`src/rtl/pc_pkg.sv`:
```
// Shared definitions for the IF-stage program-counter sequencer and the exception unit.
package pc_pkg;

  typedef enum logic [1:0] {
    PCS_BOOT  = 2'd0,
    PCS_RUN   = 2'd1,
    PCS_FLUSH = 2'd2
  } pc_state_e;

  // The exception unit uses these same vectors, so they live here rather than in the top.
  localparam logic [31:0] PC_RESET_VEC = 32'h0000_0000;
  localparam logic [31:0] PC_EXC_VEC   = 32'h0000_0080;

endpackage

```
`src/rtl/pc_next_sel.sv`:
```
// Combinational priority selection of next pc, next state, epc load and misalign.
// Optional feature: PC_ALIGN_CHECK_EN turns misaligned redirect targets into exceptions.
module pc_next_sel
  import pc_pkg::*;
#(
  parameter int              PC_W    = 32,
  parameter logic [PC_W-1:0] EXC_VEC = PC_W'(PC_EXC_VEC)
`ifdef PC_ALIGN_CHECK_EN
  ,
  parameter int              STEP    = 4
`endif
) (
  input  pc_state_e         state,
  input  logic [PC_W-1:0]   pc,
  input  logic [PC_W-1:0]   pc_seq,
  input  logic              stall,
  input  logic              redirect,
  input  logic [PC_W-1:0]   redirect_target,
  input  logic              exc_req,
  output logic [PC_W-1:0]   pc_next,
  output pc_state_e         state_next,
  output logic              epc_load,
  output logic [PC_W-1:0]   epc_next,
  output logic              misalign_next
);

`ifdef PC_ALIGN_CHECK_EN
  localparam logic [PC_W-1:0] ALIGN_MASK = PC_W'(STEP - 1);
  logic bad_target;
  assign bad_target = |(redirect_target & ALIGN_MASK);
`endif

  always_comb begin
    pc_next       = pc;
    state_next    = state;
    epc_load      = 1'b0;
    epc_next      = pc;
    misalign_next = 1'b0;
    unique case (state)
      PCS_BOOT: state_next = PCS_RUN;
      PCS_RUN, PCS_FLUSH: begin
        // RUN and FLUSH share the redirect priority; only the fall-through differs.
        if (exc_req) begin
          pc_next    = EXC_VEC;
          epc_load   = 1'b1;
          state_next = PCS_FLUSH;
        end else if (redirect) begin
          pc_next    = redirect_target;
          state_next = PCS_FLUSH;
`ifdef PC_ALIGN_CHECK_EN
          if (bad_target) begin
            pc_next       = EXC_VEC;
            epc_load      = 1'b1;
            epc_next      = redirect_target;
            misalign_next = 1'b1;
          end
`endif
        end else if (state == PCS_RUN) begin
          if (!stall) pc_next = pc_seq;
        end else begin
          state_next = PCS_RUN;
        end
      end
      default: state_next = PCS_BOOT;
    endcase
  end

endmodule

```
`src/rtl/pc_sequencer.sv`:
```
// IF-stage program-counter sequencer: state, pc, epc and misalign registers.
// Optional feature: PC_ALIGN_CHECK_EN enables the redirect target alignment check.
module pc_sequencer
  import pc_pkg::*;
#(
  parameter int              PC_W      = 32,
  parameter logic [PC_W-1:0] RESET_VEC = PC_W'(PC_RESET_VEC),
  parameter logic [PC_W-1:0] EXC_VEC   = PC_W'(PC_EXC_VEC),
  parameter int              STEP      = 4
) (
  input  logic            clock,
  input  logic            reset,
  input  logic            stall,
  input  logic            redirect,
  input  logic [PC_W-1:0] redirect_target,
  input  logic            exc_req,
  output logic [PC_W-1:0] pc,
  output logic [PC_W-1:0] pc_seq,
  output logic            pc_valid,
  output logic [PC_W-1:0] epc,
  output logic            misalign
);

  localparam logic [PC_W-1:0] STEP_INC = PC_W'(STEP);

  pc_state_e       state, state_next;
  logic [PC_W-1:0] pc_next, epc_next;
  logic            epc_load, misalign_next;

  assign pc_seq   = pc + STEP_INC;
  assign pc_valid = (state == PCS_RUN);

  pc_next_sel #(
    .PC_W    (PC_W),
    .EXC_VEC (EXC_VEC)
`ifdef PC_ALIGN_CHECK_EN
    ,
    .STEP    (STEP)
`endif
  ) u_next_sel (
    .state           (state),
    .pc              (pc),
    .pc_seq          (pc_seq),
    .stall           (stall),
    .redirect        (redirect),
    .redirect_target (redirect_target),
    .exc_req         (exc_req),
    .pc_next         (pc_next),
    .state_next      (state_next),
    .epc_load        (epc_load),
    .epc_next        (epc_next),
    .misalign_next   (misalign_next)
  );

  always_ff @(posedge clock or posedge reset) begin
    if (reset) begin
      state    <= PCS_BOOT;
      pc       <= RESET_VEC;
      epc      <= '0;
      misalign <= 1'b0;
    end else begin
      state    <= state_next;
      pc       <= pc_next;
      misalign <= misalign_next;
      if (epc_load) epc <= epc_next;
    end
  end

endmodule
```
`config.mk`:
```
export PLATFORM = asap7
export DESIGN_NAME = pc_sequencer
export DESIGN_NICKNAME = d
export VERILOG_FILES = /design/src/rtl/pc_pkg.sv /design/src/rtl/pc_next_sel.sv /design/src/rtl/pc_sequencer.sv
export SDC_FILE = /design/constraint.sdc
export NUM_CORES = 1
export LEC_CHECK = 0
export ABC_AREA = 1
export BUFFER_PORTS_ARGS = -buffer_cell BUFx4_ASAP7_75t_R
export CAP_MARGIN = 5
export CORE_AREA = 1 1 9.9 16.6
export CORNER = BC
export CTS_BUF_LIST = BUFx4_ASAP7_75t_R BUFx8_ASAP7_75t_R
export CTS_CLUSTER_DIAMETER = 50
export DETAILED_ROUTE_END_ITERATION = 8
export DIE_AREA = 0 0 10.9 17.6
export GPL_ROUTABILITY_DRIVEN = 0
export PLACE_DENSITY_LB_ADDON = 0.25
export SYNTH_ARGS = -nofsm -noshare
export SYNTH_HDL_FRONTEND = slang
export SYNTH_SLANG_ARGS = --single-unit
```
`constraint.sdc`:
```
# times in ps, capacitances in fF
create_clock -name clock -period 210 [get_ports clock]
set_clock_uncertainty 15 [all_clocks]
set_input_delay 42 -clock clock [delete_from_list [all_inputs] [get_ports clock]]
set_output_delay 42 -clock clock [all_outputs]
set_load 1 [all_outputs]
```
=== Word-level counts from Yosys, hierarchy flattened ===
Cells that the tools add are included.

* Register bits: 66
* Output and inout port bits: 98

* $add $sub $neg: 1
* Equality and inequality tests: 4
* Mux-type cells: 10
* Reductions and logical operators: 4

{| class="wikitable"
|+ Operators by type and width
! kind !! count
|-
| 2-to-1 mux 32 bit || 4
|-
| adder 32 x 3 -> 32 bit (second input constant) || 1
|-
| 2-to-1 mux 2 bit || 3
|-
| inequality test 4 bit (second input constant) || 1
|-
| case mux 2 bit (2 select lines) || 1
|-
| inequality test 3 x 1 -> 1 bit (second input constant) || 1
|-
| AND reduction 3 bit || 1
|-
| nonzero test 3 bit || 1
|-
| == test 2 x 1 -> 1 bit (second input constant) || 1
|-
| == test 2 bit (second input constant) || 1
|-
| zero test 2 bit || 1
|-
| 2-to-1 mux 1 bit || 2
|-
| OR reduction 2 bit || 1
|}

=== Longest topological paths before layout ===
Gate-level depths: netlist of run 1.

* Word-level depth: 5
* Gate-level depth with buffers: 9

=== Cells and area by module ===
Synthesis of run 1 repeated with hierarchy kept, for this count alone.

* Cell total of the unflattened synthesis: 666
* Area total of the unflattened synthesis: 80.584 um2

{| class="wikitable"
|+ Modules (own cells, without submodules)
! module !! times used !! cells each !! area an instance (um2)
|-
| pc_sequencer || 1 || 337 || 49.237
|-
| pc_next_sel || 1 || 329 || 31.347
|}

=== Worst setup path after synthesis of run 1 ===
No wires, ideal clock.

* Kind: reg2out
* Start: register pc[2]
* End: output port pc_seq[23]
* Arrival: 181.7 ps
* Data required time: 153.0 ps
* Path slack: -28.7 ps
* Stages on the path, launching flop included: 8
* Cells stage by stage: DFFASRHQNx1 > NOR2x2 > NAND2x2 > NOR2x1 > NAND2x1 > INVx1 > NAND2x1 > AND2x2

* Longest elaborated chain between the ends: 1

{| class="wikitable"
|+ Ends and longest elaborated chain
! element !! RTL line !! text
|-
| start, declared || pc_sequencer.sv:17 || <nowiki>output logic [PC_W-1:0] pc,</nowiki>
|-
| start signal, assigned || pc_sequencer.sv:63 || <nowiki>pc <= pc_next;</nowiki>
|-
| adder 32 x 3 -> 32 bit || pc_sequencer.sv:30 || <nowiki>assign pc_seq = pc + STEP_INC;</nowiki>
|-
| end, declared || pc_sequencer.sv:18 || <nowiki>output logic [PC_W-1:0] pc_seq,</nowiki>
|}

No other way between the ends.

=== Worst setup path after layout of run 1 ===
* Start: register pc[3]
* End: output port pc_seq[27]

The elaborated chain is that of the path after synthesis.

==> out/metrics.csv, run 1 <==
metric,value,unit
crit_path_cell_trace,"NOR2x2, NAND2x2, NOR2x2, NAND2x2, INVx2, NAND2x1, AND2x2, BUFx6f",
timing.final.hold_violations,0,
final_core_util,0.7672,
cts-buffers-inserted,9,
rsz0062_at_grt,true,
worst_pin_slew,56.80,ps
area_growth,56.76,%
yosysTopAreaCellShare,0.3751,
multiInputGateArea,36.23,µm²
clock_latency,48,ps
status,"complete, but fails checks",
cts_root_buf,BUFx4,
synth_area,66.70,µm²
synth_warnings,1,
hpwl,1414,µm
grtUsageTotal,0.1151,
startpoint_type,register,
synthArstFlopShare,1.000,
endpoint_kind,primary output,
start_util,0.4894,
dr.first_iter.drc_count,49,
cts_tree,built,
dieArea,191.8,µm²
yosysMostFrequentCell,INVx1,
powerDensity,44250,nW/µm²
synthCells,517,
grt_pass1_wl,2791,µm
fin_ws,-73.42,ps
avgSynthCellArea,0.1290,µm²
dominantRegCellSynth,DFFASRHQNx1,
cts_sinks,66,
first_pass_iters,4,
maxCapViolCount,0,
n_antenna_cell,0,
setup_violations,42,
ys_types,29,
power_leakage,60.78,nW
post_drt_wl_per_cell,1.844,µm
placed_cells,908,
wl_m4,123,µm
die_height,17.60,µm
critPathRequiredTime,153,ps
drc_errors,0,
die-width,10.90,µm
ys_ff_latch,66,
htree_levels,3,
synthTopCellsByCount,"INVx1, NOR2x1, DFFASRHQNx1, NAND2x1, AOI21x1",
final_cells,986,
fill_cells,663,
seq_area,25.02,µm²
ios,135,
yosysTopAreaCell,DFFASRHQNx1,
num_vias,5855,
drive_gt1_frac,0.4748,
viasPerCell,5.938,
slew-limit-headroom,0.8225,
ys_seq_area_frac,0.3751,
slew_viol_final,0,
io_buffers,133,
grt_overflow,0,
max_freq,3528,MHz
clk_pin_slew,17,ps
grt_max_degree,29,
fin_nets,905,
synth.area.top_cells,"DFFASRHQNx1, NOR2x1, AOI21x1",
critical-path-max-stage-delay,50,ps
crit_buf_inv,2,
hp-class,input pin to asynchronous set/reset pin,
period_share,1.350,
cpMaxStageDelayCell,DFFASRHQNx1,
drt-total-wl,1818,µm
ctsLongestPathBuffers,2,
path_delay_family,simple AND/OR/NAND/NOR gates,
peakVddDrop,13930,µV
grt_pass1_vias,5858,
wl_m2,549,µm
post-route-min-period,283.4,ps
setup_tns,-1891,ps
fp-row-count,57,
violations,negative setup slack,
cp_max_fo,5,
crit_arrival,226,ps
wl_m3,1070,µm
core_area,136.3,µm²
final_antenna_net_count,0,
crit_type,register to primary output,
per-stage QoR:
stage | power (W) | instance area, µm² | worst slack (ps) | hold WS, ps
6_report | 0.004627 | 104.6 | -73.42 | 5.183
5_1_grt | 0.004774 | 104.6 | -82.75 | 2.844
4_1_cts | 0.004410 | 101.2 | -74.59 | 0.04347
3_5_place_dp | 0.003907 | 94.33 | -23.62 | 32.75
3_3_place_gp | 0.003874 | 94.33 | -22.01 | 32.74
2_1_floorplan | 0.002748 | 69.69 | -22.96 | 30.40
worst min-delay path: cells and delay by family:
kind | cells | cell delay [ps]
buffers and inverters | 3 | 49
routing by layer:
layer	global-route usage	vias up	share of wire
M1	-	2227	-
M2	0.1962	3219	0.30
M3	0.2858	318	0.59
M4	0.03221	91	0.068
M5	0.03741	0	0.041
M6	0	0	0
M7	0	-	0
layout by cell type (no fill, tap or decap), drive strengths merged, types with 2 or more instances in the layout:
master	n
BUF	323
INV	86
NOR2	80
DFFASRHQN	66
TIEHI	66
NAND2	59
AOI21	45
AO21	40
AND3	24
AND2	19
XOR2	16
NAND3	14
OAI21	9
AOI22	6
AO31	4
NOR3	4
AO22	3
OR2	3
OA22	2
final timing paths:
path	slack [ps]	end	start	cells past startpoint
min in group clock	6	pc[1]	redirect_target[1]	3
setup reg to reg	-13	pc[13]	pc[3]	9
setup / recovery	-73	pc_seq[27]	pc[3]	8
max in group asynchronous	120	pc[27]	reset	4
hold / removal	5	epc[1]	reset	3
hold reg to reg	33	epc[23]	epc[23]	2
logic make-up after synthesis:
logic type,after synthesis,synth area share
and+or+nand+nor,203,0.2964
DFF,66,0.3751
buffers and inverters,119,0.09967
xor gates and xnor gates,16,0.03913
other,2,0.001311
adders and majority gates,1,0.001967
AOI/OAI and AO/OA,110,0.1864
power breakdown:
group	total [W]	switching (W)	internal [W]	leakage (nW)
logic	0.00325	0.00147	0.00178	51.9
clock network	0.000363	0.000173	0.000190	1.36
registers	0.00101	0.000192	0.000822	7.55
state kept, by name, summed over array words and instances (netlist names):
name	cells
pc	32
state	2
epc	32
layout make-up:
| class | count | area share |
|---|---|---|
| multi-input cells | 330 | 0.3465 |
| repair buffers | 310 | 0.2991 |
| flip-flops and latches | 66 | 0.2393 |
| inverters | 84 | 0.03876 |
| well taps | 114 | 0.03179 |
| tie cells | 67 | 0.02803 |
| clock buffers | 13 | 0.01548 |
| clock inverters | 2 | 0.001115 |
repair_timing:
action                                 in CTS  in global routing
setup endpoints to repair                  38                 65
endpoints found under the hold margin      37                  1
setup buffers                              17                 37
pin swaps                                  33                 68
hold buffers                               24                  1
resized for setup                          57                 58
No activity file was read; power rests on OpenSTA's default activity.
==> inputs of run 2 (changes only) <==
- clock period: 210 -> 260 ps (I/O delays scaled with it)
==> out/metrics.csv, run 2 (synthesized netlist as in run 1, its figures left out) <==
metric,value,unit,change
layout_commonest_cell,BUFx4,,
cp_max_fo,4,,-1
whs_path_depth,3,,
io_buffers,133,,unchanged
dieArea,191.8,µm²,unchanged
grt_pass1_vias,5545,,-5.3%
grt_overflow,0,,unchanged
cts_tree,built,,
hpwl,1345,µm,-4.9%
hp-class,input pin to register,,
cts_sinks,66,,unchanged
timing.final.hold_violations,0,,unchanged
endpoint_kind,primary output,,
holdBufCountCts,0,,-100%
path_delay_family,simple AND/OR/NAND/NOR gates,,
first_pass_iters,2,,-2
crit_type,register to primary output,,
drc_errors,0,,unchanged
ios,135,,unchanged
crit_arrival,228,ps,+2 ps
drive_gt1_frac,0.4213,,-0.05346
violations,negative setup slack,,
final_cell_mix,"BUFx4, BUFx3, INVx1",,
post-route-min-period,295.3,ps,
ff2ff_setup_slack,35,ps,+48 ps
fin_ws,-35.34,ps,+38.07 ps
wl_m2,520,µm,-5.3%
reg2regPathDepth,6,,-3
placed_cells,838,,-7.7%
maxCapViolCount,0,,unchanged
setup_tns,-676.7,ps,+1214 ps
num_vias,5590,,-4.5%
crit_buf_inv,1,,-1
final_antenna_net_count,0,,unchanged
biggestRegsByFlops,"epc (32), pc (32), state (2)",,
fin_nets,839,,-7.3%
core_area,136.3,µm²,unchanged
r2r-end,pc[20],,
start_util,0.4894,,unchanged
post_drt_wl_per_cell,1.964,µm,+6.5%
startpoint_type,register,,
grtUsageTotal,0.1145,,-0.0005449
crit_path_cell_trace,"NOR2x2, NAND3x1, NOR2x1, NAND3x1, AND2x2, BUFx4",,
viasPerCell,6.069,,+2.2%
ctsLongestPathBuffers,2,,unchanged
wl_m4,139,µm,+13%
status,"complete, but fails checks",,
n_antenna_cell,0,,unchanged
cts-buffers-inserted,9,,unchanged
htree_levels,3,,unchanged
setup_violations,26,,-38%
final_cells,921,,-6.6%
grt_max_degree,67,,+130%
fp-row-count,57,,unchanged
die_height,17.60,µm,unchanged
holdCritStartpoint,redirect_target[25],,
critical-path-max-stage-delay,50,ps,about the same
power_leakage,54.54,nW,-10%
fill_cells,689,,+3.9%
clk_pin_slew,18,ps,about the same
grt_pass1_wl,2773,µm,-0.64%
cts_root_buf,BUFx4,,
r2r_start,state[1],,
whs,7.929,ps,+2.747 ps
area_growth,46.80,%,
worst_pin_slew,115.0,ps,+58.17 ps
cpMaxStageDelayCell,DFFASRHQNx1,,
max_freq,3386,MHz,
wl_m3,1053,µm,-1.6%
drt-total-wl,1809,µm,-0.50%
slew_viol_final,0,,unchanged
peakVddDrop,8987,µV,-35%
slew-limit-headroom,0.6407,,-0.1818
dr.first_iter.drc_count,56,,+14%
critPathRequiredTime,193,ps,+40 ps
powerDensity,35930,nW/µm²,-19%
clock_latency,47,ps,about the same
worstHoldEndpoint,pc[25],,
die-width,10.90,µm,unchanged
cpMostUsedCell,NAND3x1,,
rsz0062_at_grt,true,,
period_share,1.136,,
## run 2: cell types whose count changed in the layout (fill, tap and decap cells not counted), moves of 5 or more
cell     delta
BUFx4f      -5
NAND2x1     -5
BUFx4      +16
AND2x4      +5
BUFx2      -25
BUFx3      -28
NAND2x2     +5
INVx2      -12
AND2x2      -5
INVx1      +14
BUFx6f     -23
## run 2: metal layers
| metal | vias to the layer above | share of wire | track usage |
|---|---|---|---|
| M5 | 0 | 0.053 | 0.03849 |
| M2 | 3061 | 0.29 | 0.1981 |
| M4 | 94 | 0.077 | 0.03304 |
| M6 | 0 | 0 | 0 |
| M1 | 2098 | - | - |
| M3 | 337 | 0.58 | 0.2803 |
| M7 | - | 0 | 0 |
## run 2: layout make-up
cell class | instances | area, µm² | share of cell area
clock inverter | 4 | 0.3062 | 0.003127
timing repair buffer | 244 | 24.60 | 0.2512
sequential | 66 | 25.02 | 0.2555
tap | 114 | 3.324 | 0.03395
tie | 67 | 2.931 | 0.02993
multi-input combinational | 330 | 36.60 | 0.3737
clock buffer | 12 | 1.371 | 0.01400
inverter | 84 | 3.776 | 0.03856
## run 2: worst max-delay path by stage
stage / from / to / slack [ps] / depth (start not counted)
after floorplan: pc[2] / pc_seq[23] / 11 / 7
after global placement: pc[10] / pc_seq[29] / 7 / 6
after detailed placement: pc[3] / pc_seq[23] / 7 / 8
after CTS: pc[8] / pc_seq[21] / -33 / 8
after global routing: pc[2] / pc_seq[20] / -42 / 8
final: pc[2] / pc_seq[26] / -35 / 6
## run 2: tightest hold or removal path: stages
cell	delay (ps)
BUFx4	16
AOI21x1	8
AOI21x1	7
## run 2: power breakdown
group          switching [W]  total (W)  internal, W
combinational        0.00114    0.00242      0.00129
sequential          0.000152   0.000815     0.000663
clock               0.000146   0.000280     0.000134
## run 2: what timing repair did
item,in CTS,in global routing
pin swaps,66,44
setup buffers,53,15
gates resized for setup,68,5
setup endpoints to repair,24,26
## run 2: through the flow
stage               area, µm²  setup slack, ps  utilization  power (W)
detailed placement      87.66            7.238       0.6431   0.002963
global route            97.92           -42.49       0.7184   0.003632
CTS                     96.52           -33.15       0.7082   0.003478
finish                  97.92           -35.34       0.7184   0.003518
global placement        87.66            6.882       0.6431   0.002940
floorplan               69.55            11.31            -   0.002219
==> inputs of run 3 (changes only) <==
- clock period: 260 -> 270 ps (I/O delays scaled with it)
==> out/metrics.csv, run 3 (synthesized netlist as in run 1, its figures left out) <==
metric,value,unit,change
power_leakage,54.66,nW,+0.21%
grt_pass1_wl,2740,µm,-1.2%
dr.first_iter.drc_count,99,,+77%
die_height,17.60,µm,unchanged
post-route-min-period,298.9,ps,
p_int,0.001999,W,-4.0%
drive_gt1_frac,0.4135,,-0.007780
cts_tree,built,,
r2r_start,pc[7],,
seq_area,25.02,µm²,unchanged
hp-class,input pin to register,,
cts_root_buf,BUFx4,,
violations,negative setup slack,,
drt-total-wl,1810,µm,about the same
setup_violations,26,,unchanged
biggestRegsByFlops,"epc (32), pc (32), state (2)",,
ctsLongestPathBuffers,2,,unchanged
period_share,1.107,,
maxCapViolCount,0,,unchanged
comb_power_share,0.688,,about the same
final_cell_mix,"BUFx4, BUFx3, INVx1",,
p_sw_frac,0.4080,,about the same
post_drt_wl_per_cell,1.985,µm,+1.0%
area_growth,46.38,%,
status,"complete, but fails checks",,
fin_ws,-28.93,ps,+6.416 ps
viasPerCell,6.123,,+0.88%
crit_arrival,230,ps,+2 ps
cts-buffers-inserted,9,,unchanged
ff2ff_setup_slack,42,ps,+7 ps
die-width,10.90,µm,unchanged
p_switching,0.001378,W,-4.1%
critPathRequiredTime,201,ps,+8 ps
clock_latency,47,ps,about the same
p_total,0.003376,W,-4.0%
startpoint_type,register,,
fin_nets,831,,-0.95%
first_pass_iters,4,,+2
multiInputGateArea,36.57,µm²,about the same
core_area,136.3,µm²,unchanged
peakVddDrop,8899,µV,-0.98%
final_antenna_net_count,0,,unchanged
final_core_util,0.7164,,-0.002032
endpoint_kind,primary output,,
holdCritStartpoint,redirect_target[21],,
final_cells,912,,-0.98%
rsz0062_at_grt,true,,
slew-limit-headroom,0.7321,,+0.09134
grt_pass1_vias,5436,,-2.0%
htree_levels,3,,unchanged
crit_type,register to primary output,,
io_buffers,133,,unchanged
ios,135,,unchanged
cts_sinks,66,,unchanged
slew_viol_final,0,,unchanged
placed_cells,834,,-0.48%
grt_overflow,0,,unchanged
powerDensity,34580,nW/µm²,-3.8%
clk_pin_slew,16,ps,-2 ps
worst_pin_slew,85.74,ps,-29.23 ps
hpwl,1352,µm,+0.54%
seqPwrFrac,0.231,,about the same
max_freq,3345,MHz,
drc_errors,0,,unchanged
fp-row-count,57,,unchanged
grt_max_degree,26,,-61%
crit_path_start,pc[7],,
dieArea,191.8,µm²,unchanged
num_vias,5584,,-0.11%
p_clk_frac,0.081,,+0.002
start_util,0.4894,,unchanged
timing.final.hold_violations,0,,unchanged
layout_commonest_cell,BUFx4,,
fill_cells,701,,+1.7%
cp_max_fo,4,,unchanged
n_antenna_cell,0,,unchanged
grtUsageTotal,0.1133,,-0.001245
==> run 3: layout make-up <==
type,count,area share
Clock buffer,13,0.01583
Tie cell,67,0.03001
Tap cell,114,0.03405
Timing Repair Buffer,236,0.2494
Clock inverter,2,0.001344
Sequential cell,66,0.2562
Multi-Input combinational cell,330,0.3745
Inverter,84,0.03867
==> run 3: worst paths after layout <==
kind                              endpoint  cells after the start
worst max-delay path            pc_seq[21]                      8
worst min register to register     epc[23]                      2
max in group asynchronous          epc[27]                      3
worst max register to register      pc[21]                     10
worst min-delay path                pc[21]                      3
min in group asynchronous           epc[1]                      2
==> run 3: metrics by stage <==
| stage | hold slack (ps) | cell area [µm²] | setup TNS (ps) | setup WS, ps |
|---|---|---|---|---|
| final | 11.15 | 97.64 | -559.1 | -28.93 |
| after global routing | 9.354 | 97.64 | -733.4 | -36.30 |
| after CTS | 10.42 | 94.46 | -472.5 | -26.21 |
| after detailed placement | 32.61 | 87.31 | 0 | 9.197 |
| after global placement | 32.72 | 87.31 | 0 | 9.748 |
| after floorplan | 32.84 | 69.55 | 0 | 19.31 |
==> run 3: power by group through the flow <==
stage	registers [W]	clock network [W]	logic, W
after floorplan	0.000782	0	0.00135
after global placement	0.000812	0	0.00201
after detailed placement	0.000815	0	0.00203
after CTS	0.000780	0.000274	0.00222
after global routing	0.000791	0.000285	0.00240
final	0.000780	0.000274	0.00232
==> run 3: critical path, stage by stage (launching register included) <==
cell	delay [ps]
DFFASRHQNx1	50
NOR2x1	24
NAND2x1	19
NOR2x2	17
NAND2x2	19
INVx3	12
AOI21x1	12
OR2x2	17
BUFx6f	11
==> run 3: timing repair <==
action,CTS,global route
hold buffers,0,0
pin swaps,41,40
gates resized for setup,41,38
gates cloned,0,0
setup buffers,44,19
setup endpoints to repair,24,26
==> run 3: routing by layer <==
metal / routed length (µm) / track usage
M7: 0 / 0
M6: 0 / 0
M5: 84 / 0.03762
M4: 137 / 0.03180
M3: 1071 / 0.2773
M2: 517 / 0.1972
